**src/rtl/fetch_pc_ctrl_if.sv**
```systemverilog
// fetch_pc_ctrl_if: redirect/stall controls into Fetch and PC/flush status out of it.
interface fetch_pc_ctrl_if;
    logic        stall;
    logic        bj_taken;
    logic [15:0] bj_addr;
    logic        siic;
    logic        rti;
    logic        halt_req;
    logic [15:0] dec_pc_plus2;
    logic        jr_taken;
    logic [15:0] jr_addr;
    logic [15:0] pc;
    logic [15:0] pc_plus2;
    logic [15:0] epc;
    logic        flush_ifid;
    logic        flush_idex;
    logic        in_exc;
    logic        halted;
    logic        err;
    modport master (
        output stall, bj_taken, bj_addr, siic, rti, halt_req, dec_pc_plus2, jr_taken, jr_addr,
        input  pc, pc_plus2, epc, flush_ifid, flush_idex, in_exc, halted, err
    );
    modport slave (
        input  stall, bj_taken, bj_addr, siic, rti, halt_req, dec_pc_plus2, jr_taken, jr_addr,
        output pc, pc_plus2, epc, flush_ifid, flush_idex, in_exc, halted, err
    );
endinterface

```
**src/rtl/fetch_pc_ctrl.sv**
```systemverilog
// fetch_pc_ctrl: Fetch PC/EPC/state owner with redirect arbitration and pipeline squash generation.
module fetch_pc_ctrl #(
    parameter logic [15:0] EXC_VECTOR = 16'h0002,
    parameter logic [15:0] RESET_PC   = 16'h0000
) (
    input logic           clk,
    input logic           rst,
    fetch_pc_ctrl_if.slave bus
);
    typedef enum logic [1:0] {RUN, EXC, HALT} state_t;
    state_t      state, state_nx;
    logic [15:0] pc_r, pc_nx, epc_r, epc_nx, pc_seq;
    logic        fi, fe, er, dv;
    assign pc_seq = pc_r + 16'd2;
    assign dv     = !bus.stall && state != HALT && !bus.jr_taken;
    always_comb begin
        state_nx = state;
        pc_nx    = pc_r;
        epc_nx   = epc_r;
        fi       = 1'b0;
        fe       = 1'b0;
        er       = 1'b0;
        if (state == HALT) begin
        end else if (bus.jr_taken) begin
            pc_nx = bus.jr_addr;
            fi    = 1'b1;
            fe    = 1'b1;
        end else if (dv && bus.halt_req) begin
            state_nx = HALT;
            fi       = 1'b1;
        end else if (dv && bus.siic) begin
            fi = 1'b1;
            if (state == RUN) begin
                epc_nx   = bus.dec_pc_plus2;
                pc_nx    = EXC_VECTOR;
                state_nx = EXC;
            end else begin
                state_nx = HALT;
                er       = 1'b1;
            end
        end else if (dv && bus.rti) begin
            if (state == EXC) begin
                pc_nx    = epc_r;
                state_nx = RUN;
                fi       = 1'b1;
            end else begin
                er    = 1'b1;
                pc_nx = pc_seq;
            end
        end else if (dv && bus.bj_taken) begin
            pc_nx = bus.bj_addr;
            fi    = 1'b1;
        end else if (!bus.stall) begin
            pc_nx = pc_seq;
        end
    end
    always_ff @(posedge clk or negedge rst) begin
        if (!rst) begin
            state <= RUN;
            pc_r  <= RESET_PC;
            epc_r <= 16'h0000;
        end else begin
            state <= state_nx;
            pc_r  <= pc_nx;
            epc_r <= epc_nx;
        end
    end
    assign bus.pc         = pc_r;
    assign bus.pc_plus2   = pc_seq;
    assign bus.epc        = epc_r;
    assign bus.in_exc     = state == EXC;
    assign bus.halted     = state == HALT;
    assign bus.flush_ifid = rst & fi;
    assign bus.flush_idex = rst & fe;
    assign bus.err        = rst & er;
endmodule
```
**src/flat_wrapper.sv**
```systemverilog
// flat-port wrapper written by rule: the top's interface ports become plain ports
module fetch_pc_ctrl_flat 
#(
    parameter logic [15:0] EXC_VECTOR = 16'h0002,
    parameter logic [15:0] RESET_PC   = 16'h0000
)
  (clk, rst, bus_stall, bus_bj_taken, bus_bj_addr, bus_siic, bus_rti, bus_halt_req, bus_dec_pc_plus2, bus_jr_taken, bus_jr_addr, bus_pc, bus_pc_plus2, bus_epc, bus_flush_ifid, bus_flush_idex, bus_in_exc, bus_halted, bus_err);
  fetch_pc_ctrl_if bus_i ();
  input logic clk;
  input logic rst;
  input wire logic [$bits(bus_i.stall)-1:0] bus_stall;
  input wire logic [$bits(bus_i.bj_taken)-1:0] bus_bj_taken;
  input wire logic [$bits(bus_i.bj_addr)-1:0] bus_bj_addr;
  input wire logic [$bits(bus_i.siic)-1:0] bus_siic;
  input wire logic [$bits(bus_i.rti)-1:0] bus_rti;
  input wire logic [$bits(bus_i.halt_req)-1:0] bus_halt_req;
  input wire logic [$bits(bus_i.dec_pc_plus2)-1:0] bus_dec_pc_plus2;
  input wire logic [$bits(bus_i.jr_taken)-1:0] bus_jr_taken;
  input wire logic [$bits(bus_i.jr_addr)-1:0] bus_jr_addr;
  output wire logic [$bits(bus_i.pc)-1:0] bus_pc;
  output wire logic [$bits(bus_i.pc_plus2)-1:0] bus_pc_plus2;
  output wire logic [$bits(bus_i.epc)-1:0] bus_epc;
  output wire logic [$bits(bus_i.flush_ifid)-1:0] bus_flush_ifid;
  output wire logic [$bits(bus_i.flush_idex)-1:0] bus_flush_idex;
  output wire logic [$bits(bus_i.in_exc)-1:0] bus_in_exc;
  output wire logic [$bits(bus_i.halted)-1:0] bus_halted;
  output wire logic [$bits(bus_i.err)-1:0] bus_err;
  assign bus_i.stall = bus_stall;
  assign bus_i.bj_taken = bus_bj_taken;
  assign bus_i.bj_addr = bus_bj_addr;
  assign bus_i.siic = bus_siic;
  assign bus_i.rti = bus_rti;
  assign bus_i.halt_req = bus_halt_req;
  assign bus_i.dec_pc_plus2 = bus_dec_pc_plus2;
  assign bus_i.jr_taken = bus_jr_taken;
  assign bus_i.jr_addr = bus_jr_addr;
  assign bus_pc = bus_i.pc;
  assign bus_pc_plus2 = bus_i.pc_plus2;
  assign bus_epc = bus_i.epc;
  assign bus_flush_ifid = bus_i.flush_ifid;
  assign bus_flush_idex = bus_i.flush_idex;
  assign bus_in_exc = bus_i.in_exc;
  assign bus_halted = bus_i.halted;
  assign bus_err = bus_i.err;
  fetch_pc_ctrl #(.EXC_VECTOR(EXC_VECTOR), .RESET_PC(RESET_PC)) u_core (.clk(clk), .rst(rst), .bus(bus_i));
endmodule
```
**config.mk**
```make
export PLATFORM = ihp-sg13g2
export DESIGN_NAME = fetch_pc_ctrl_flat
export DESIGN_NICKNAME = d
export VERILOG_FILES = /design/src/rtl/fetch_pc_ctrl_if.sv /design/src/rtl/fetch_pc_ctrl.sv /design/src/flat_wrapper.sv
export SDC_FILE = /design/constraint.sdc
export NUM_CORES = 1
export LEC_CHECK = 0
export BUFFER_PORTS_ARGS = -buffer_cell sg13g2_buf_2
export CAP_MARGIN = 20
export CORE_ASPECT_RATIO = 1.5
export CORE_MARGIN = 35
export CORE_UTILIZATION = 52
export CTS_BUF_LIST = sg13g2_buf_4 sg13g2_buf_8
export CTS_CLUSTER_DIAMETER = 120
export DETAILED_ROUTE_END_ITERATION = 10
export PLACE_DENSITY = 0.92
export SYNTH_ARGS = -nofsm -noshare
export SYNTH_HDL_FRONTEND = slang
export SYNTH_SLANG_ARGS = --single-unit
```
**constraint.sdc**
```tcl
create_clock -name clk -period 1.3 [get_ports clk]
set_input_delay 0.195 -clock clk [delete_from_list [all_inputs] [get_ports clk]]
set_output_delay 0.195 -clock clk [all_outputs]
set_load 0.02 [all_outputs]
```
==> impl_metrics.ini, run 1 <==
[status]
status = finished with violations
violations = negative setup slack

[setup_path]
path_class = flop to output port
slowest_stage = xor2_1
cp_data_required_time_ps = 1110
cp_top_family = buffers and inverters
arrival_ps = 1250
cp-end-kind = output port
cpPeakStageDelay_ps = 200
path_cells = nand4_1 -> buf_4 -> buf_1 -> nor4_2 -> xor2_1 -> buf_2
cp_max_fo = 6
critical_path_buf_inv_count = 3
startpoint_type = flop

[global_route]
grtUsageTotal_pct = 7.41
grt-ovfl-total = 0
antenna_found_initial = 0
grt_pass1_vias = 2866
grt_max_degree = 9
grt_pass1_wl_um = 21700

[clock_network]
insertion_delay_ps = 230
cts_sinks = 34
cts_buffers = 9
h-tree-depth = 3
clk_path_buf_depth = 2
cts_tree = built
clk_pin_slew_worst_paths_ps = 50
ctsRootBufferMaster = buf_4
holdBufCountCts = 0

[power]
max-vdd-ir-drop_uv = 5550
p_leak_uw = 0.173
finalPower_uw = 2330
p_per_area_nw_per_um2 = 375

[sta]
max_slew_margin_pct = 89.1
worst_pin_slew_ps = 274
finalHoldViolations = 0
fmax_mhz = 693
finalClockSkew_ps = 9.83
layout_setup_ws_ps = -144
setup_viol = 8
drv_slew = 0
fin_crit_sh_pct = 111
min_period_ps = 1440
drv_fanout = 0
rsz0062_at_grt = yes

[logic_synthesis]
synth_top_flop_cell = dfrbpq_1
ys_warn_count = 1
syn_nets = 357
netlist_area_um2 = 4510
syn_inst = 301
synth_common_cells = dfrbpq_1, o21ai_1, mux2_1
synth_top_cell_by_area = dfrbpq_1
ys_types = 34
yosysMostFrequentCell = dfrbpq_1
synth_top_area_share_pct = 37.0
ys_seq_area_share_pct = 37.0
synth_area_leaders = dfrbpq_1, mux2_1, o21ai_1, a221oi_1, a21oi_1
syn_avg_cell_area_um2 = 15.0
ys_ff_latch = 34

[route]
drc = 0
drtIter0Drc = 409
ant_nets = 0
vias_per_cell = 6.44
dr_wl_metal4_um = 1520
first_pass_iters = 4
wl_per_cell_um = 31.8
wl_metal2_um = 8000
wl_metal3_um = 5900
vias = 3125
routed_wl_um = 15400

[layout]
post-route-util_pct = 75.0
n_fill_cell = 387
finalNonFillerCells = 485
antenna_cells = 0
drive_gt1_share_pct = 35.7
nets = 537
area_growth_pct = 38.3

[die]
initial_core_util_pct = 54.2
die_y_um = 184
core_um2 = 8310
die_w_um = 146
dieArea_um2 = 26900
io_pins = 109
tapCellCount = 0
fp-row-count = 29

[place]
place_congestion = 0.545
io_buffers = 108
dp.cells = 440
dpl.hpwl_um = 12500

[hold_path]
min_path_type = input port to flop

[run]
cap_violations = 0
[cell usage in the layout, fill, tap and decap left out, drive strengths merged]
cell type	n
buf	197
dfrbpq	34
o21ai	32
inv	32
mux2	29
nand2	19
a21oi	18
nand3	17
nor3	16
a221oi	14
nor2	12
nand4	11
xnor2	8
nor4	8
and2	5
a22oi	5
xor2	4
or2	4
nor2b	4
nand2b	4
a21o	3
nand3b	3
or3	3
and4	2
and3	1
[kinds of logic after synthesis]
logic type	Yosys count	share of synthesized area [%]
xor gates and xnor gates	12	3.86
buffers and inverters	45	7.61
muxes	29	11.7
and+or+nand+nor	109	23.1
AOI/OAI and AO/OA	72	16.7
DFF	34	37.0
[worst register-to-register path, stage delays in order, from the launching register on]
cell      delay (ps)
dfrbpq_2         190
nand4_1          130
buf_4            130
buf_2             90
buf_8             80
o21ai_1          130
buf_1            130
nand3_1           90
a221oi_1         160
o21ai_1           90
[layout make-up]
| type | count | area [µm²] | share of cell area, % |
|---|---|---|---|
| Clock buffer | 9 | 131 | 2.10 |
| Clock inverter | 6 | 32.7 | 0.524 |
| Sequential cell | 34 | 1680 | 27.0 |
| Inverter | 26 | 147 | 2.36 |
| Timing Repair Buffer | 188 | 1690 | 27.0 |
| Multi-Input combinational cell | 222 | 2560 | 41.0 |
[power by group]
part	internal [µW]	switching (µW)	total [µW]
sequential	1430	11.1	1440
combinational	159	206	366
clock	267	260	527
total	1860	477	2330
[metrics by stage]
step	instance area [µm²]	worst slack, ps	hold slack (ps)	setup TNS (ps)
after floorplan	4520	9.76	292	0
after global placement	5710	81.4	299	0
after detailed placement	5710	12.5	308	0
after CTS	6070	-79.5	146	-296
after global routing	6230	-227	137	-1750
final	6230	-144	152	-567
[sequential cells by signal, indices dropped and copies added (netlist names)]
signal	flops
u_core.state	2
u_core.bus.pc	16
u_core.bus.epc	16
[path summary, 6_finish.rpt]
check | startpoint | slack (ps) | end | depth (start not counted)
worst max-delay path | u_core.bus.pc[2]$_DFFE_PN0P_ | -140 | bus_pc_plus2[12] | 6
worst min-delay path | bus_dec_pc_plus2[0] | 150 | u_core.bus.epc[0]$_DFFE_PN0P_ | 2
worst max register to register | u_core.bus.pc[2]$_DFFE_PN0P_ | 0 | u_core.bus.pc[7]$_DFFE_PN0P_ | 9
worst min register to register | u_core.bus.epc[3]$_DFFE_PN0P_ | 330 | u_core.bus.epc[3]$_DFFE_PN0P_ | 1
max in group asynchronous | rst | 630 | u_core.bus.pc[4]$_DFFE_PN0P_ | 3
min in group asynchronous | rst | 160 | u_core.bus.pc[0]$_DFFE_PN0P_ | 1
[repair_timing]
item,in CTS,in global routing
gates resized for setup,11,24
setup endpoints to repair,13,23
pin swaps,10,19
setup buffers,21,15
[layer usage]
layer   share of wire (%)  global-route usage (%)
Metal5               0.14                       0
Metal4                9.8                   0.215
Metal2                 52                    20.8
Metal3                 38                    9.88
No activity file was read; power rests on OpenSTA's default activity.
==> run 2, diff against run 1 <==
==> constraint.sdc (replaced) <==
create_clock -name clk -period 1.3 [get_ports clk]
set_input_delay 0.195 -clock clk [delete_from_list [all_inputs] [get_ports clk]]
set_output_delay 0.195 -clock clk [all_outputs]
set_load 0.01 [all_outputs]
==> run 2 against run 1 <==
Net effect:
- the flow still finishes with violations (negative setup slack)
- critical path depth grew 1
- non-clock buffer count grew 6
- utilization grew 0.37 points
- sequential share of layout area shrank 0.34 points
- via count grew 1.6%
- highest routed layer unchanged
- count of clock-buffer cells in the layout is the same
==> impl_metrics.ini, run 2 (synthesis gave the netlist of run 1 again) <==
[setup_path]
cp-end-kind = output port
arrival_ps = 1220
reg2reg_slack_ps = -50
worst_r2r_endpoint = u_core.bus.pc[12]$_DFFE_PN0P_
path_class = flop to output port
cp_data_required_time_ps = 1110
r2r_start = u_core.bus.pc[5]$_DFFE_PN0P_
worstRegToRegCells = 11
startpoint_type = flop
cp_max_fo = 3

[route]
drc = 0
vias_per_cell = 6.47
ant_nets = 0
vias = 3176
drtIter0Drc = 310
first_pass_iters = 5
routed_wl_um = 15400
wl_per_cell_um = 31.3

[sta]
rsz0062_at_grt = yes
max_slew_margin_pct = 87.9
finalClockSkew_ps = 7.79
setup_viol = 11
fin_crit_sh_pct = 108
layout_setup_ws_ps = -110
worst_pin_slew_ps = 303
drv_slew = 0
drv_fanout = 0
min_period_ps = 1410
fmax_mhz = 709
finalHoldViolations = 0

[layout]
final_common_cell = buf_2
fin_area_um2 = 6260
n_fill_cell = 371
drive_gt1_share_pct = 32.0
area_growth_pct = 39.0
antenna_cells = 0
layout_common_cells = buf_2, buf_1, dfrbpq_1
nets = 543

[hold_path]
min_path_type = input port to flop
hold_path_depth = 2
hold_end = u_core.bus.epc[4]$_DFFE_PN0P_
worstHoldStart = bus_dec_pc_plus2[4]

[die]
fp-row-count = 29
die_y_um = 184
io_pins = 109
dieArea_um2 = 26900
die_w_um = 146
tapCellCount = 0
core_um2 = 8310
initial_core_util_pct = 54.2

[place]
placed_area_um2 = 5750
place_congestion = 0.541
io_buffers = 108
place_ws_ps = 14.6
dpl.hpwl_um = 12300

[clock_network]
ctsRootBufferMaster = buf_4
cts_buffers = 9
clk_pin_slew_worst_paths_ps = 40
h-tree-depth = 3
clk_path_buf_depth = 2
cts_sinks = 34
insertion_delay_ps = 230
cts_tree = built

[global_route]
grt_max_degree = 9
grt_pass1_wl_um = 21900
grtUsageTotal_pct = 7.37
grt-ovfl-total = 0
grt_pass1_vias = 2909
antenna_found_initial = 0

[status]
violations = negative setup slack
status = finished with violations

[run]
cap_violations = 0

[power]
p_per_area_nw_per_um2 = 369
p_leak_uw = 0.174
max-vdd-ir-drop_uv = 6620
[run 2: cell count changes in the layout (fill, tap and decap cells not counted), sizes merged]
| cell | previous run | this run |
|---|---|---|
| buf | 197 | 203 |
[run 2: area by class of cell]
class | instances | area (µm²) | area share (%)
Timing Repair Buffer | 194 | 1750 | 27.9
Clock buffer | 9 | 131 | 2.09
Sequential cell | 34 | 1670 | 26.6
Inverter | 26 | 143 | 2.29
Multi-Input combinational cell | 222 | 2540 | 40.6
Clock inverter | 6 | 32.7 | 0.521
[run 2: worst max-delay path, stage by stage (launching register included)]
cell	delay, ps
dfrbpq_1	190
nand4_1	160
buf_1	120
nor4_2	130
buf_2	130
nand2_2	70
xnor2_1	100
buf_2	100
[run 2: worst max path at each step]
stage,end,slack [ps],cells after the start,start
3_3_place_gp,u_core.bus.pc[7]$_DFFE_PN0P_,50,7,bus_jr_taken
6_report,bus_pc_plus2[15],-110,7,u_core.bus.pc[2]$_DFFE_PN0P_
2_1_floorplan,u_core.bus.pc[14]$_DFFE_PN0P_,30,6,u_core.bus.pc[1]$_DFFE_PN0P_
3_5_place_dp,bus_pc_plus2[11],10,7,u_core.bus.pc[2]$_DFFE_PN0P_
5_1_grt,bus_pc_plus2[14],-200,6,u_core.bus.pc[2]$_DFFE_PN0P_
4_1_cts,bus_pc_plus2[15],-80,7,u_core.bus.pc[3]$_DFFE_PN0P_
[run 2: what timing repair did]
item                       CTS  global route
setup buffers               20            12
pin swaps                   12             7
setup endpoints to repair   11            26
hold buffers                 0             0
resized for setup           12            12
[run 2: where the power goes]
part | switching, µW | internal [µW]
registers | 9.97 | 1430
clock network | 268 | 267
logic | 184 | 155
total | 463 | 1850
[run 2: metal layers]
layer / global-route usage [%] / vias to the layer above / routed length (µm)
Metal5: 0 / - / 33
Metal4: 0.364 / 4 / 1250
Metal3: 10.2 / 222 / 5990
Metal2: 20.1 / 1452 / 8120
Metal1: - / 1498 / -
[run 2: metrics by stage]
stage	hold slack, ps	setup TNS (ps)	cells	power (µW)	util, %
after floorplan	292	0	301	1590	-
after global placement	324	0	448	1760	69.2
after detailed placement	322	0	448	1770	69.2
after CTS	147	-347	483	2300	73.8
after global routing	132	-2090	491	2390	75.3
final	157	-658	491	2310	75.3
